## src/rtl/uart_cmd_dispatcher_if.sv

```systemverilog
// ----------------------------------------------------------------------------
// uart_cmd_dispatcher_if
// Bundles the three handshakes of the UART command dispatcher:
//   rx side   : rx_data, rx_done (level, a rising edge marks one received pair)
//   dev side  : dev_req/dev_cmd/dev_addr out, dev_ack/dev_data/dev_err back
//   resp side : resp_valid/resp_code/resp_data out, resp_ready back
// Handshake semantics: dev_req stays high with dev_cmd/dev_addr stable until
// the cycle dev_ack is sampled high; resp_valid stays high with
// resp_code/resp_data stable until the cycle resp_valid & resp_ready is
// sampled high, after which resp_valid drops on the next clock.
// Modports: slave = dispatcher, master = environment (receiver/sensor/tx).
// ----------------------------------------------------------------------------
interface uart_cmd_dispatcher_if #(
  parameter int ADDR_W = 5
);
  logic [15:0]       rx_data;
  logic              rx_done;
  logic              dev_req;
  logic [7:0]        dev_cmd;
  logic [ADDR_W-1:0] dev_addr;
  logic              dev_ack;
  logic [15:0]       dev_data;
  logic              dev_err;
  logic              resp_valid;
  logic [7:0]        resp_code;
  logic [15:0]       resp_data;
  logic              resp_ready;

  modport slave (
    input  rx_data, rx_done, dev_ack, dev_data, dev_err, resp_ready,
    output dev_req, dev_cmd, dev_addr, resp_valid, resp_code, resp_data
  );

  modport master (
    output rx_data, rx_done, dev_ack, dev_data, dev_err, resp_ready,
    input  dev_req, dev_cmd, dev_addr, resp_valid, resp_code, resp_data
  );
endinterface

```

## src/rtl/uart_cmd_dispatcher.sv

```systemverilog
// ----------------------------------------------------------------------------
// uart_cmd_dispatcher
// Takes each 2-byte request from the UART receiver ({address, command}),
// validates it, forwards valid ones to the addressed sensor and returns a
// single response word to the UART transmit side.
// Ports:
//   clk_9k6hz   clock shared with the receiver
//   rst_n       asynchronous active-low reset
//   bus         uart_cmd_dispatcher_if.slave (rx, sensor and response sides)
//   busy        high whenever the FSM is not IDLE
//   drop_cnt    requests that arrived while busy, saturating at 8'hFF
//   o_dbg_state current FSM state (debug)
// ----------------------------------------------------------------------------
module uart_cmd_dispatcher #(
  parameter int          NUM_DEV     = 32,
  parameter int          ADDR_W      = 5,
  parameter logic [7:0]  MAX_CMD     = 8'h07,
  parameter int          TIMEOUT_CYC = 4800
) (
  input  logic                       clk_9k6hz,
  input  logic                       rst_n,
  uart_cmd_dispatcher_if.slave       bus,
  output logic                       busy,
  output logic [7:0]                 drop_cnt,
  output logic [1:0]                 o_dbg_state
);

  localparam int              CNT_W     = $clog2(TIMEOUT_CYC + 1);
  localparam logic [CNT_W-1:0] TMO_LAST = CNT_W'(TIMEOUT_CYC - 1);
  // 9 bits so that NUM_DEV = 256 still compares correctly against 8-bit addr
  localparam logic [8:0]      NUM_DEV_9 = 9'(NUM_DEV);

  localparam logic [7:0] CODE_OK      = 8'h00;
  localparam logic [7:0] CODE_BAD_CMD = 8'hE1;
  localparam logic [7:0] CODE_BAD_ADR = 8'hE2;
  localparam logic [7:0] CODE_TIMEOUT = 8'hE3;
  localparam logic [7:0] CODE_DEV_ERR = 8'hE4;

  typedef enum logic [1:0] {
    ST_IDLE  = 2'd0,
    ST_CHECK = 2'd1,
    ST_REQ   = 2'd2,
    ST_RESP  = 2'd3
  } state_t;

  state_t            r_state;
  state_t            w_state_next;

  logic              r_rx_done_q;
  logic [7:0]        r_cmd;
  logic [7:0]        r_addr;
  logic [CNT_W-1:0]  r_tmo_cnt;
  logic              r_dev_req;
  logic [7:0]        r_dev_cmd;
  logic [ADDR_W-1:0] r_dev_addr;
  logic              r_resp_valid;
  logic [7:0]        r_resp_code;
  logic [15:0]       r_resp_data;
  logic [7:0]        r_drop_cnt;

  logic              w_new_req;
  logic              w_issue;    // CHECK passed: raise dev_req
  logic              w_finish;   // response word is decided this cycle
  logic              w_release;  // response taken by consumer
  logic [7:0]        w_code;
  logic [15:0]       w_payload;

  // One request per rising edge of the receiver's "concluded" level.
  assign w_new_req = bus.rx_done & ~r_rx_done_q;

  always_comb begin
    w_state_next = r_state;
    w_issue      = 1'b0;
    w_finish     = 1'b0;
    w_release    = 1'b0;
    w_code       = CODE_OK;
    w_payload    = {r_addr, r_cmd};
    case (r_state)
      ST_IDLE: begin
        if (w_new_req) w_state_next = ST_CHECK;
      end
      ST_CHECK: begin
        if (r_cmd > MAX_CMD) begin
          w_finish     = 1'b1;
          w_code       = CODE_BAD_CMD;
          w_state_next = ST_RESP;
        end else if ({1'b0, r_addr} >= NUM_DEV_9) begin
          w_finish     = 1'b1;
          w_code       = CODE_BAD_ADR;
          w_state_next = ST_RESP;
        end else begin
          w_issue      = 1'b1;
          w_state_next = ST_REQ;
        end
      end
      ST_REQ: begin
        // Ack is tested first so an ack on the expiry cycle still wins.
        if (bus.dev_ack) begin
          w_finish     = 1'b1;
          w_state_next = ST_RESP;
          if (bus.dev_err) begin
            w_code = CODE_DEV_ERR;
          end else begin
            w_code    = CODE_OK;
            w_payload = bus.dev_data;
          end
        end else if (r_tmo_cnt == TMO_LAST) begin
          w_finish     = 1'b1;
          w_code       = CODE_TIMEOUT;
          w_state_next = ST_RESP;
        end
      end
      ST_RESP: begin
        if (bus.resp_ready) begin
          w_release    = 1'b1;
          w_state_next = ST_IDLE;
        end
      end
      default: w_state_next = ST_IDLE;
    endcase
  end

  always_ff @(posedge clk_9k6hz or negedge rst_n) begin
    if (!rst_n) r_state <= ST_IDLE;
    else        r_state <= w_state_next;
  end

  always_ff @(posedge clk_9k6hz or negedge rst_n) begin
    if (!rst_n) begin
      // Treat a level already high at reset release as old news.
      r_rx_done_q  <= 1'b1;
      r_cmd        <= '0;
      r_addr       <= '0;
      r_tmo_cnt    <= '0;
      r_dev_req    <= 1'b0;
      r_dev_cmd    <= '0;
      r_dev_addr   <= '0;
      r_resp_valid <= 1'b0;
      r_resp_code  <= '0;
      r_resp_data  <= '0;
      r_drop_cnt   <= '0;
    end else begin
      r_rx_done_q <= bus.rx_done;

      if (r_state == ST_IDLE && w_new_req) begin
        r_cmd  <= bus.rx_data[7:0];
        r_addr <= bus.rx_data[15:8];
      end

      // Edge arriving while busy is consumed here and never replayed.
      if (r_state != ST_IDLE && w_new_req && r_drop_cnt != 8'hFF)
        r_drop_cnt <= r_drop_cnt + 8'd1;

      if (r_state == ST_REQ && !w_finish) r_tmo_cnt <= r_tmo_cnt + 1'b1;
      else                                r_tmo_cnt <= '0;

      if (w_issue) begin
        r_dev_req  <= 1'b1;
        r_dev_cmd  <= r_cmd;
        r_dev_addr <= r_addr[ADDR_W-1:0];
      end else if (r_state == ST_REQ && w_finish) begin
        r_dev_req  <= 1'b0;
      end

      if (w_finish) begin
        r_resp_valid <= 1'b1;
        r_resp_code  <= w_code;
        r_resp_data  <= w_payload;
      end else if (w_release) begin
        r_resp_valid <= 1'b0;
      end
    end
  end

  assign bus.dev_req    = r_dev_req;
  assign bus.dev_cmd    = r_dev_cmd;
  assign bus.dev_addr   = r_dev_addr;
  assign bus.resp_valid = r_resp_valid;
  assign bus.resp_code  = r_resp_code;
  assign bus.resp_data  = r_resp_data;
  assign busy           = (r_state != ST_IDLE);
  assign drop_cnt       = r_drop_cnt;
  assign o_dbg_state    = r_state;

endmodule
```

## src/flat_wrapper.sv

```systemverilog
// flat-port wrapper written by rule: the top's interface ports become plain ports
module uart_cmd_dispatcher_flat 
#(
  parameter int          NUM_DEV     = 32,
  parameter int          ADDR_W      = 5,
  parameter logic [7:0]  MAX_CMD     = 8'h07,
  parameter int          TIMEOUT_CYC = 4800
)
  (clk_9k6hz, rst_n, busy, drop_cnt, o_dbg_state, bus_rx_data, bus_rx_done, bus_dev_ack, bus_dev_data, bus_dev_err, bus_resp_ready, bus_dev_req, bus_dev_cmd, bus_dev_addr, bus_resp_valid, bus_resp_code, bus_resp_data);
  uart_cmd_dispatcher_if #(.ADDR_W(ADDR_W)) bus_i ();
  input  logic clk_9k6hz;
  input  logic rst_n;
  output logic busy;
  output logic [7:0] drop_cnt;
  output logic [1:0] o_dbg_state;
  input wire logic [$bits(bus_i.rx_data)-1:0] bus_rx_data;
  input wire logic [$bits(bus_i.rx_done)-1:0] bus_rx_done;
  input wire logic [$bits(bus_i.dev_ack)-1:0] bus_dev_ack;
  input wire logic [$bits(bus_i.dev_data)-1:0] bus_dev_data;
  input wire logic [$bits(bus_i.dev_err)-1:0] bus_dev_err;
  input wire logic [$bits(bus_i.resp_ready)-1:0] bus_resp_ready;
  output wire logic [$bits(bus_i.dev_req)-1:0] bus_dev_req;
  output wire logic [$bits(bus_i.dev_cmd)-1:0] bus_dev_cmd;
  output wire logic [$bits(bus_i.dev_addr)-1:0] bus_dev_addr;
  output wire logic [$bits(bus_i.resp_valid)-1:0] bus_resp_valid;
  output wire logic [$bits(bus_i.resp_code)-1:0] bus_resp_code;
  output wire logic [$bits(bus_i.resp_data)-1:0] bus_resp_data;
  assign bus_i.rx_data = bus_rx_data;
  assign bus_i.rx_done = bus_rx_done;
  assign bus_i.dev_ack = bus_dev_ack;
  assign bus_i.dev_data = bus_dev_data;
  assign bus_i.dev_err = bus_dev_err;
  assign bus_i.resp_ready = bus_resp_ready;
  assign bus_dev_req = bus_i.dev_req;
  assign bus_dev_cmd = bus_i.dev_cmd;
  assign bus_dev_addr = bus_i.dev_addr;
  assign bus_resp_valid = bus_i.resp_valid;
  assign bus_resp_code = bus_i.resp_code;
  assign bus_resp_data = bus_i.resp_data;
  uart_cmd_dispatcher #(.NUM_DEV(NUM_DEV), .ADDR_W(ADDR_W), .MAX_CMD(MAX_CMD), .TIMEOUT_CYC(TIMEOUT_CYC)) u_core (.clk_9k6hz(clk_9k6hz), .rst_n(rst_n), .bus(bus_i), .busy(busy), .drop_cnt(drop_cnt), .o_dbg_state(o_dbg_state));
endmodule
```

## config.mk

```make
export PLATFORM = asap7
export DESIGN_NAME = uart_cmd_dispatcher_flat
export DESIGN_NICKNAME = d
export VERILOG_FILES = /design/src/rtl/uart_cmd_dispatcher_if.sv /design/src/rtl/uart_cmd_dispatcher.sv /design/src/flat_wrapper.sv
export SDC_FILE = /design/constraint.sdc
export NUM_CORES = 1
export LEC_CHECK = 0
export BUFFER_PORTS_ARGS = -buffer_cell BUFx2_ASAP7_75t_R
export CORE_MARGIN = 0.75
export CORE_UTILIZATION = 40
export CORNER = BC
export CTS_CLUSTER_DIAMETER = 30
export DETAILED_ROUTE_END_ITERATION = 7
export PLACE_DENSITY = 0.73
export SETUP_SLACK_MARGIN = 30.0
export SYNTH_ARGS = -nofsm -noshare
export SYNTH_HDL_FRONTEND = slang
export SYNTH_SLANG_ARGS = --single-unit
```

## constraint.sdc

```tcl
# times in ps, capacitances in fF
create_clock -name clk_9k6hz -period 260 [get_ports clk_9k6hz]
set_input_delay 13 -clock clk_9k6hz [delete_from_list [all_inputs] [get_ports clk_9k6hz]]
set_output_delay 13 -clock clk_9k6hz [all_outputs]
set_load 5 [all_outputs]
```

==> results by group, run 1 <==
Setup path
  – Kind of cell adding the most delay to the critical path: simple AND/OR/NAND/NOR gates
  – Signal arrival time at the worst endpoint: ~250 ps
  – Stages on the worst setup path: 6
  – Worst path slowest cell: DFFASRHQNx1
  – WP buf/inv: 1
  – Register-to-Register Path Depth: 6
  – Startpoint type of the worst setup path: register
  – Slowest stage delay, CP: about 54 ps
  – Crit-path cells: OR5x2, NOR2x2, AO31x2, BUFx3, AOI211x1, AOI21x1
  – Path type of the worst setup path: register to register
  – Maximum fanout count along the critical path: 19
  – Nature of the critical path endpoint: register
  – Critical path data required time: just under 300 ps

Power and ir drop
  – Largest voltage drop on the vdd net: 5.654 mV
  – Cell Pwr Density: 27000 nW/um2
  – Power consumption: between 1500 and 2000 uW
  – Leakage dissipation: between 0.03 and 0.04 uW

Floorplan
  – Effective utilization at floorplan: 0.4044
  – IO Pins: 88
  – Number of rows created at floorplan: 43
  – Area enclosed by the die boundary: around 170 um2
  – Width of the die: about 13 um
  – Area of the core region: 135.4 um2
  – Vertical die dimension: 13.20 um

Route
  – Total wire length after detailed routing: between 1000 and 1500 um
  – Wire length on M2: approximately 410 um
  – First-pass iteration count of the detailed router: 3
  – Routed wl M3: ~560 um
  – Routed len/inst: 1.624 um
  – DR vias/cell: a little under 6
  – Routed length on M4: 97 um
  – Top metal layer carrying routed signals: M5
  – Via Count: around 4100
  – Antenna-violating nets left: 0
  – Detailed-route DRC error count: 0
  – Starting DRC count in detailed routing: 84

CTS
  – Skew-Pair Late Insertion Delay: 48 ps
  – Maximum level of the CTS H-tree: 3
  – Number of buffers inserted during clock tree synthesis: 9
  – Clock transition at the registers of the reported paths: approximately 19 ps
  – Clock tree sinks: 75
  – Maximum clock insertion buffer count: 2
  – TritonCTS clock tree: built
  – Cell at the root of the clock tree: BUFx4

Synthesis
  – Netlist area before placement: about 55 um2
  – Post-synth top area share: 0.5192
  – Top cells by area in the synthesized netlist: DFFASRHQNx1 (52%), AO21x1 (6.2%), AOI211x1 (5.1%), NOR2x1 (5.0%), INVx1 (4.2%)
  – Sequential share of the synthesized area: 0.5192
  – Mean post-synth cell area: roughly 0.15 um2
  – FF+latch count, synth: between 70 and 80
  – Gate count after technology mapping: around 360
  – Yosys warns: 1
  – Post-synthesis cell type count: 35
  – Library cell with the largest summed area after synthesis: DFFASRHQNx1

STA
  – Measured slew at the worst slew-check pin: about 110 ps
  – Final period utilization: 0.8412
  – Tightest slew margin relative to the limit: 0.6498
  – Hold WS: around 0.25 ps
  – Setup TNS: 0 ps
  – Timing-limited maximum frequency: ~4600 MHz
  – Final Max Tran Viols: 0
  – Final worst path period need: ~220 ps
  – # setup viols final: 0
  – Setup repair after global routing missed its margin: false
  – Hold Violations, Final: 0
  – Setup clock skew after layout: 3.475 ps

Run status
  – Run status: finished clean

Layout
  – Number of fillers in the final layout: a little under 700
  – Share of layout cells above drive strength 1: 0.3983
  – Area growth, synth to finish: 33.81%
  – Final antenna diode count: 0
  – Number of nets in the final layout: between 600 and 700
  – Utilization after layout: 0.5411

Global route
  – Vias in the first global route: between 4000 and 5000
  – Wire length of the first global-routing pass: around 1800 um
  – GRT Util Overall: 0.08116
  – GR Overflow Total: 0
  – Maximum number of pins on one net before global-route repair: 41

Placed design
  – Sum of net half-perimeters after detailed placement: around 800 um
  – Weighted congestion at the end of routability-driven global placement: 0.5663
  – Count of input and output buffers: 85

Hold path
  – Tightest Hold Check Type: input port to asynchronous set/reset pin

Job
  – Max-cap violation count: 0
-- power breakdown --
group | total (uW) | internal, uW | switching [uW] | leakage [uW]
Clock | 296 | 126 | 171 | 0.00135
Sequential | 702 | 592 | 109 | 0.00848
Combinational | 981 | 414 | 566 | 0.0239
-- cell usage after synthesis, drive strengths merged --
| cell | instances |
|---|---|
| AND2 | 19 |
| AND3 | 14 |
| AND4 | 1 |
| AND5 | 1 |
| AO21 | 39 |
| AO221 | 2 |
| AO31 | 1 |
| AOI21 | 19 |
| AOI211 | 16 |
| BUF | 20 |
| DFFASRHQN | 75 |
| INV | 54 |
| NAND2 | 18 |
| NAND3 | 1 |
| NOR2 | 32 |
| OA21 | 13 |
| OA211 | 1 |
| OAI21 | 5 |
| OR2 | 3 |
| OR3 | 9 |
| OR4 | 5 |
| OR5 | 2 |
| TIEHI | 1 |
| TIELO | 1 |
| XNOR2 | 5 |
| XOR2 | 2 |
-- worst register-to-register path, stage by stage (launching register included) --
cell,delay (ps)
DFFASRHQNx1,54
OR5x2,46
NOR2x2,13
AO31x2,19
BUFx3,29
AOI211x1,31
AOI21x1,13
-- metrics by stage --
stage / setup WS, ps / cells / cell area, um2
6_report: 41.29 / 691 / 73.28
3_5_place_dp: 37.81 / 591 / 65.20
3_3_place_gp: 42.39 / 591 / 65.20
2_1_floorplan: 53.92 / 434 / 58.04
4_1_cts: 34.59 / 686 / 72.89
5_1_grt: 33.03 / 691 / 73.28
-- sequential cells by signal (all words and copies together), names as in the netlist, 2 cells and up --
name,flops
u_core.o_dbg_state,2
u_core.r_tmo_cnt,13
u_core.bus.dev_addr,5
u_core.bus.resp_code,4
u_core.r_cmd,8
u_core.bus.dev_cmd,8
u_core.drop_cnt,8
u_core.bus.resp_data,16
u_core.r_addr,8
-- logic make-up after synthesis --
| family | synth area share |
|---|---|
| flops | 0.5192 |
| simple gates | 0.1747 |
| buf+inv | 0.08360 |
| compound gates | 0.2005 |
| xor+xnor | 0.02050 |
| other cells | 0.001597 |
-- cell type report --
type,count,area [um2],share of cell area
sequential,75,28.43,0.3880
clock inverter,6,0.7727,0.01055
timing repair buffer,175,12.99,0.1773
clock buffer,10,1.152,0.01572
inverter,54,2.391,0.03263
tie,77,3.368,0.04596
multi-input combinational,208,21.67,0.2957
tap,86,2.508,0.03422
-- layout by cell type, fill, tap and decap left out, types with 9 or more instances in the layout --
cell type,n
BUFx4,9
AO21x1,39
TIEHIx1,75
INVx1,52
AND2x2,19
OA21x2,13
AOI211x1,16
NOR2x1,31
NAND2x1,18
DFFASRHQNx1,75
AOI21x1,19
AND3x1,14
BUFx2,167
-- final timing paths --
path,startpoint,endpoint,slack [ps]
setup / recovery,u_core.r_tmo_cnt[2],u_core.bus.resp_data[13],41
hold / removal,rst_n,u_core.r_tmo_cnt[2],0.2
setup reg to reg,u_core.r_tmo_cnt[2],u_core.bus.resp_data[13],41
hold reg to reg,u_core.drop_cnt[7],u_core.drop_cnt[7],41
max in group asynchronous,rst_n,u_core.r_tmo_cnt[4],194
min in group clk_9k6hz,bus_dev_data[4],u_core.bus.resp_data[4],0.5
-- routing by layer --
layer / vias to the layer above / GRT usage
M7: - / 0
M6: 0 / 0
M5: 0 / 0.03552
M4: 70 / 0.02568
M3: 263 / 0.1646
M2: 2184 / 0.1728
M1: 1572 / -
-- what timing repair did --
action / 4_1_cts / 5_1_grt
gates resized for setup: 0 / 0
hold endpoints to repair: 70 / 3
hold buffers: 79 / 3
setup buffers: 0 / 2
endpoints found under the setup margin: 0 / 15
Note: power is estimated with default switching activity, not from simulation.
==> run 2, diff against run 1 <==
- PLACE_DENSITY: 0.73 -> 0.75
- clock period: 260 -> 200 ps (I/O delays scaled with it)
==> results by group, run 2 (same netlist as run 1, synthesis figures left out) <==
Run status
  – Run status: finished clean (unchanged)

Floorplan
  – Area of the core region: 135.4 um2 (unchanged)
  – Effective utilization at floorplan: 0.4044 (unchanged)
  – Number of rows created at floorplan: 43 (unchanged)
  – Vertical die dimension: 13.20 um (unchanged)
  – Width of the die: 13.20 um (unchanged)
  – Area enclosed by the die boundary: 174.2 um2 (unchanged)
  – IO Pins: 88 (unchanged)

CTS
  – Maximum clock insertion buffer count: 2 (unchanged)
  – Maximum level of the CTS H-tree: 3 (unchanged)
  – Number of buffers inserted during clock tree synthesis: 9 (unchanged)
  – Skew-Pair Late Insertion Delay: 46 ps (was 48 ps)
  – TritonCTS clock tree: built (unchanged)
  – Clock transition at the registers of the reported paths: 17 ps (was 19 ps)
  – Clock tree sinks: 75 (unchanged)
  – Cell at the root of the clock tree: BUFx4 (unchanged)

Setup path
  – Maximum fanout count along the critical path: 7 (was 19)
  – Nature of the critical path endpoint: register (unchanged)
  – Path type of the worst setup path: register to register (unchanged)
  – Signal arrival time at the worst endpoint: 224 ps (was 253 ps)
  – Crit Reg-Reg Startpoint: u_core.r_tmo_cnt[0] (was u_core.r_tmo_cnt[2])
  – Critical path data required time: 233 ps (was 294 ps)
  – Startpoint type of the worst setup path: register (unchanged)
  – Critical Path Start: u_core.r_tmo_cnt[0] (was u_core.r_tmo_cnt[2])

Layout
  – Number of fillers in the final layout: 642 (was 676)
  – Most frequent cells in the layout: BUFx2 (177), DFFASRHQNx1 (75), TIEHIx1 (75), INVx1 (51), AO21x1 (39) (was BUFx2 (167), DFFASRHQNx1 (75), TIEHIx1 (75), INVx1 (52), AO21x1 (39))
  – Area of the multi-input gates: 22.44 um2 (was 21.67 um2)
  – Number of nets in the final layout: 688 (was 638)
  – Area growth, synth to finish: 44.76% (was 33.81%)
  – Final antenna diode count: 0 (unchanged)
  – Share of layout cells above drive strength 1: 0.4511 (was 0.3983)
  – Storage element area: 28.43 um2 (unchanged)
  – Most common cell after layout, fill and taps aside: BUFx2 (unchanged)
  – Flip-flop count of the largest register, all copies and words added: 16 (unchanged)

Power and ir drop
  – Leakage dissipation: 0.04091 uW (was 0.03375 uW)
  – Cell Pwr Density: 34730 nW/um2 (was 27000 nW/um2)
  – Largest voltage drop on the vdd net: 10.70 mV (was 5.654 mV)

STA
  – Hold Violations, Final: 0 (unchanged)
  – Tightest slew margin relative to the limit: 0.6415 (was 0.6498)
  – Timing-limited maximum frequency: 5224 MHz (was 4572 MHz)
  – Final worst path period need: 191.4 ps (was 218.7 ps)
  – # setup viols final: 0 (unchanged)
  – Final period utilization: 0.9571 (was 0.8412)
  – Setup repair after global routing missed its margin: true (was false)
  – Final Max Tran Viols: 0 (unchanged)
  – Setup clock skew after layout: 2.399 ps (was 3.475 ps)
  – Hold WS: 1.484 ps (was 0.2463 ps)
  – Setup TNS: 0 ps (unchanged)
  – Measured slew at the worst slew-check pin: 114.7 ps (was 112.1 ps)

Global route
  – GRT Util Overall: 0.08824 (was 0.08116)
  – Vias in the first global route: 4254 (was 4019)
  – GR Overflow Total: 0 (unchanged)
  – Maximum number of pins on one net before global-route repair: 34 (was 41)
  – Wire length of the first global-routing pass: 1982 um (was 1818 um)

Placed design
  – Count of input and output buffers: 85 (unchanged)
  – Weighted congestion at the end of routability-driven global placement: 0.5738 (was 0.5663)
  – Sum of net half-perimeters after detailed placement: 811.4 um (was 797.1 um)

Job
  – Max-cap violation count: 0 (unchanged)

Route
  – First-pass iteration count of the detailed router: 4 (was 3)
  – Starting DRC count in detailed routing: 92 (was 84)
  – Antenna-violating nets left: 0 (unchanged)
  – DR vias/cell: 5.936 (was 5.918)
  – Total wire length after detailed routing: 1251 um (was 1122 um)
  – Via Count: 4393 (was 4089)
  – Detailed-route DRC error count: 0 (unchanged)
  – Routed len/inst: 1.691 um (was 1.624 um)

Hold path
  – Tightest Hold Check Type: input port to register (was input port to asynchronous set/reset pin)
  – Source of the worst hold timing path: bus_dev_data[0]
-- run 2: changes by cell type in the layout (fill, tap and decap cells not counted), sizes merged --
cell     delta
BUF        +54
INV         -5
AND2        +1
CKINVDC     -1
-- run 2: where the power goes --
group | leakage, uW | total (uW) | switching (uW) | internal (uW)
clock network | 0.00161 | 428 | 185 | 243
logic | 0.0308 | 1440 | 802 | 635
registers | 0.00848 | 889 | 117 | 772
-- run 2: area by class of cell --
type,count,area share
Timing Repair Buffer,224,0.2292
Inverter,54,0.03053
Tap cell,86,0.03164
Sequential cell,75,0.3587
Tie cell,77,0.04249
Multi-Input combinational cell,209,0.2831
Clock buffer,15,0.02446
-- run 2: path summary, 6_finish.rpt --
kind	endpoint	slack, ps	depth (start not counted)
min reg2reg	u_core.drop_cnt[7]	40	1
max reg2reg	u_core.bus.resp_data[8]	9	6
min	u_core.bus.resp_data[0]	1	5
max	u_core.bus.resp_data[8]	9	6
max in group asynchronous	u_core.r_tmo_cnt[2]	138	5
min in group asynchronous	u_core.r_rx_done_q	7	5
-- run 2: per-layer routing --
metal  global-route usage  vias up  wire (um)
M7                      0        -          0
M6                      0        0          0
M5                0.04505        0         76
M4                0.01522       96         91
M3                 0.1918      272        677
M2                 0.1784     2354        404
M1                      -     1671          -
-- run 2: per-stage QoR --
step / std cells / total power, uW / util / area (um2) / setup WS [ps]
after floorplan: 434 / 1904 / - / 58.48 / -2.404
after global placement: 610 / 2153 / 0.4992 / 67.61 / 8.919
after detailed placement: 610 / 2169 / 0.4992 / 67.61 / 6.201
after CTS: 730 / 2716 / 0.5748 / 77.84 / 8.113
after global routing: 740 / 2839 / 0.5854 / 79.27 / 4.210
final: 740 / 2753 / 0.5854 / 79.27 / 8.581
-- run 2: worst max-delay path: stages, from the launching register on --
cell	delay [ps]
DFFASRHQNx1	48
OR5x2	45
NOR2x2	12
AO31x2	23
BUFx6f	18
AOI211x1	17
AOI21x1	12
-- run 2: repair_timing --
item | CTS | global route
gates cloned | 2 | 2
setup endpoints to repair | 53 | 50
pin swaps | 11 | 13
hold endpoints to repair | 70 | 2
setup buffers | 14 | 6
gates resized for setup | 9 | 14
hold buffers | 89 | 2
==> run 3, diff against run 2 <==
- CORE_UTILIZATION: 40 -> 50
- HOLD_SLACK_MARGIN: default -> 6.0
- PLACE_DENSITY: 0.75 -> 0.88
==> results by group, run 3 (same netlist as run 1, synthesis figures left out) <==
Layout
  – Final antenna diode count: 0 (unchanged)
  – Most common cell after layout, fill and taps aside: BUFx2 (unchanged)
  – Flip-flop count of the largest register, all copies and words added: 16 (unchanged)
  – Number of nets in the final layout: 695 (was 688)
  – Number of standard cells in the layout, taps in and fillers out: 738 (was 740)
  – Area growth, synth to finish: 44.68% (was 44.76%)
  – Most frequent cells in the layout: BUFx2 (195), DFFASRHQNx1 (75), TIEHIx1 (75), INVx1 (51) (was BUFx2 (177), DFFASRHQNx1 (75), TIEHIx1 (75), INVx1 (51), AO21x1 (39))
  – Share of layout cells above drive strength 1: 0.4607 (was 0.4511)

Floorplan
  – Area of the core region: 106.9 um2 (was 135.4 um2)
  – Area enclosed by the die boundary: 143.2 um2 (was 174.2 um2)
  – Vertical die dimension: 11.97 um (was 13.20 um)
  – Width of the die: 11.97 um (was 13.20 um)
  – Effective utilization at floorplan: 0.5121 (was 0.4044)
  – IO Pins: 88 (unchanged)
  – Number of rows created at floorplan: 38 (was 43)

Setup path
  – Maximum fanout count along the critical path: 7 (unchanged)
  – Worst-case register-to-register setup slack: 2 ps (was 9 ps)
  – Worst path slowest cell: DFFASRHQNx1 (unchanged)
  – Endpoint of the worst-slack reg-to-reg timing path: u_core.bus.resp_data[12] (was u_core.bus.resp_data[8])
  – Crit-path cells: OR5x2, NOR2x2, AO31x2, BUFx6f, AOI211x1, AOI21x1 (unchanged)
  – Nature of the critical path endpoint: register (unchanged)
  – Slowest stage delay, CP: 49 ps (was 48 ps)
  – Critical Path Start: u_core.r_tmo_cnt[0] (unchanged)
  – Signal arrival time at the worst endpoint: 234 ps (was 224 ps)
  – Startpoint type of the worst setup path: register (unchanged)
  – Path type of the worst setup path: register to register (unchanged)
  – Critical path data required time: 236 ps (was 233 ps)
  – Register-to-Register Path Depth: 6 (unchanged)
  – Crit Reg-Reg Startpoint: u_core.r_tmo_cnt[0] (unchanged)

CTS
  – Maximum clock insertion buffer count: 2 (unchanged)
  – Skew-Pair Late Insertion Delay: 49 ps (was 46 ps)
  – TritonCTS clock tree: built (unchanged)
  – Clock transition at the registers of the reported paths: 28 ps (was 17 ps)
  – Clock tree sinks: 75 (unchanged)
  – Number of buffers inserted during clock tree synthesis: 9 (unchanged)
  – Cell at the root of the clock tree: BUFx2 (was BUFx4)
  – Maximum level of the CTS H-tree: 3 (unchanged)

Power and ir drop
  – Register share of total power: 0.317 (was 0.323)
  – Cell Pwr Density: 35780 nW/um2 (was 34730 nW/um2)
  – Power consumption: 2835 uW (was 2753 uW)
  – Relative contribution of combinational cells to total power: 0.547 (was 0.522)
  – Switching share of power: 0.4180 (was 0.4009)
  – Cell internal pwr: 1650 uW (was 1649 uW)
  – Power dissipated by switching net loads: 1185 uW (was 1104 uW)
  – Leakage dissipation: 0.04073 uW (was 0.04091 uW)
  – Largest voltage drop on the vdd net: 16.36 mV (was 10.70 mV)
  – Part of the total power dissipated in the clock network: 0.136 (was 0.155)

Route
  – Antenna-violating nets left: 0 (unchanged)
  – DR vias/cell: 6.660 (was 5.936)
  – Detailed-route DRC error count: 0 (unchanged)
  – Starting DRC count in detailed routing: 107 (was 92)
  – Via Count: 4915 (was 4393)
  – First-pass iteration count of the detailed router: 4 (unchanged)
  – Routed len/inst: 2.091 um (was 1.691 um)
  – Total wire length after detailed routing: 1543 um (was 1251 um)

Global route
  – Wire length of the first global-routing pass: 2108 um (was 1982 um)
  – Global-route layer with the greatest usage: M2 (was M3)
  – Fraction of M2 tracks used by global routing: 0.2627 (was 0.1784)
  – M3 Resource Use GR: 0.2524 (was 0.1918)
  – M4 track demand over resource in global routing: 0.02303 (was 0.01522)
  – Vias in the first global route: 4386 (was 4254)
  – Maximum number of pins on one net before global-route repair: 39 (was 34)
  – GR Overflow Total: 0 (unchanged)
  – GRT Util Overall: 0.1200 (was 0.08824)

Run status
  – Run status: finished clean (unchanged)

STA
  – Setup WS post-layout: 1.775 ps (was 8.581 ps)
  – Measured slew at the worst slew-check pin: 73.30 ps (was 114.7 ps)
  – Timing-limited maximum frequency: 5045 MHz (was 5224 MHz)
  – Setup TNS: 0 ps (unchanged)
  – Hold Violations, Final: 0 (unchanged)
  – Final worst path period need: 198.2 ps (was 191.4 ps)
  – Final Max Tran Viols: 0 (unchanged)
  – Tightest slew margin relative to the limit: 0.7709 (was 0.6415)
  – Setup repair after global routing missed its margin: true (unchanged)
  – Setup clock skew after layout: 4.276 ps (was 2.399 ps)
  – Final period utilization: 0.9911 (was 0.9571)
  – # setup viols final: 0 (unchanged)

Placed design
  – Post-Place Worst Slack: 6.572 ps (was 6.201 ps)
  – Placed cell count: 602 (was 610)
  – Count of input and output buffers: 85 (unchanged)
  – Weighted congestion at the end of routability-driven global placement: 0.5414 (was 0.5738)
  – Sum of net half-perimeters after detailed placement: 800.8 um (was 811.4 um)

Hold path
  – Tightest Hold Check Type: input port to register (unchanged)
  – Number of cells traversed by the worst hold path: 6 (was 5)
  – Hold endpoint: u_core.bus.resp_data[5] (was u_core.bus.resp_data[0])
  – Source of the worst hold timing path: bus_dev_data[5] (was bus_dev_data[0])

Job
  – Max-cap violation count: 0 (unchanged)
==> run 3: area by class of cell <==
type	count	area, um2
Timing Repair Buffer	232	18.50
Sequential cell	75	28.43
Inverter	54	2.435
Fill cell	372	27.70
Tie cell	77	3.368
Tap cell	76	2.216
Clock buffer	16	1.691
Multi-Input combinational cell	208	22.58
==> run 3: stage by stage <==
step | cell area [um2] | hold slack [ps] | util
after global placement | 67.37 | 14.26 | 0.6301
after global routing | 79.23 | 3.559 | 0.7409
after floorplan | 58.48 | -15.79 | -
after CTS | 77.67 | 6.256 | 0.7263
final | 79.23 | 5.443 | 0.7409
after detailed placement | 67.37 | 14.51 | 0.6301
==> run 3: power by group through the flow <==
stage                     clock network [uW]  logic, uW  registers (uW)
after floorplan                            0        997             907
after global placement                     0       1250             903
after detailed placement                   0       1260             906
after CTS                                379       1440             882
after global routing                     405       1600             903
final                                    386       1550             898
==> run 3: how the worst max path moves through the flow <==
stage	endpoint	slack [ps]	cells past startpoint
6_report	u_core.bus.resp_data[12]	2	6
2_1_floorplan	u_core.bus.resp_data[10]	-2	7
3_5_place_dp	u_core.bus.resp_data[11]	7	6
5_1_grt	u_core.bus.resp_data[10]	-3	6
3_3_place_gp	u_core.bus.resp_data[12]	11	6
4_1_cts	u_core.bus.resp_data[11]	9	6
==> run 3: routing by layer <==
layer / wire (um) / vias to the layer above
M1: - / 1685
M2: 449 / 2584
M3: 798 / 552
M4: 217 / 94
M5: 78 / 0
M6: 0 / 0
M7: 0 / -
==> run 3: what timing repair did <==
| item | in CTS | in global routing |
|---|---|---|
| gates cloned | 3 | 0 |
| hold buffers | 94 | 4 |
| setup buffers | 11 | 8 |
| hold endpoints to repair | 62 | 4 |
| endpoints found under the setup margin | 39 | 43 |
| gates resized for setup | 15 | 9 |
| pin swaps | 15 | 8 |
==> run 3: critical path, delay by kind of cell, from the launching register on <==
kind / cells / cell delay (ps)
compound gates: 3 / 54
flops: 1 / 49
buf+inv: 1 / 18
simple gates: 2 / 59
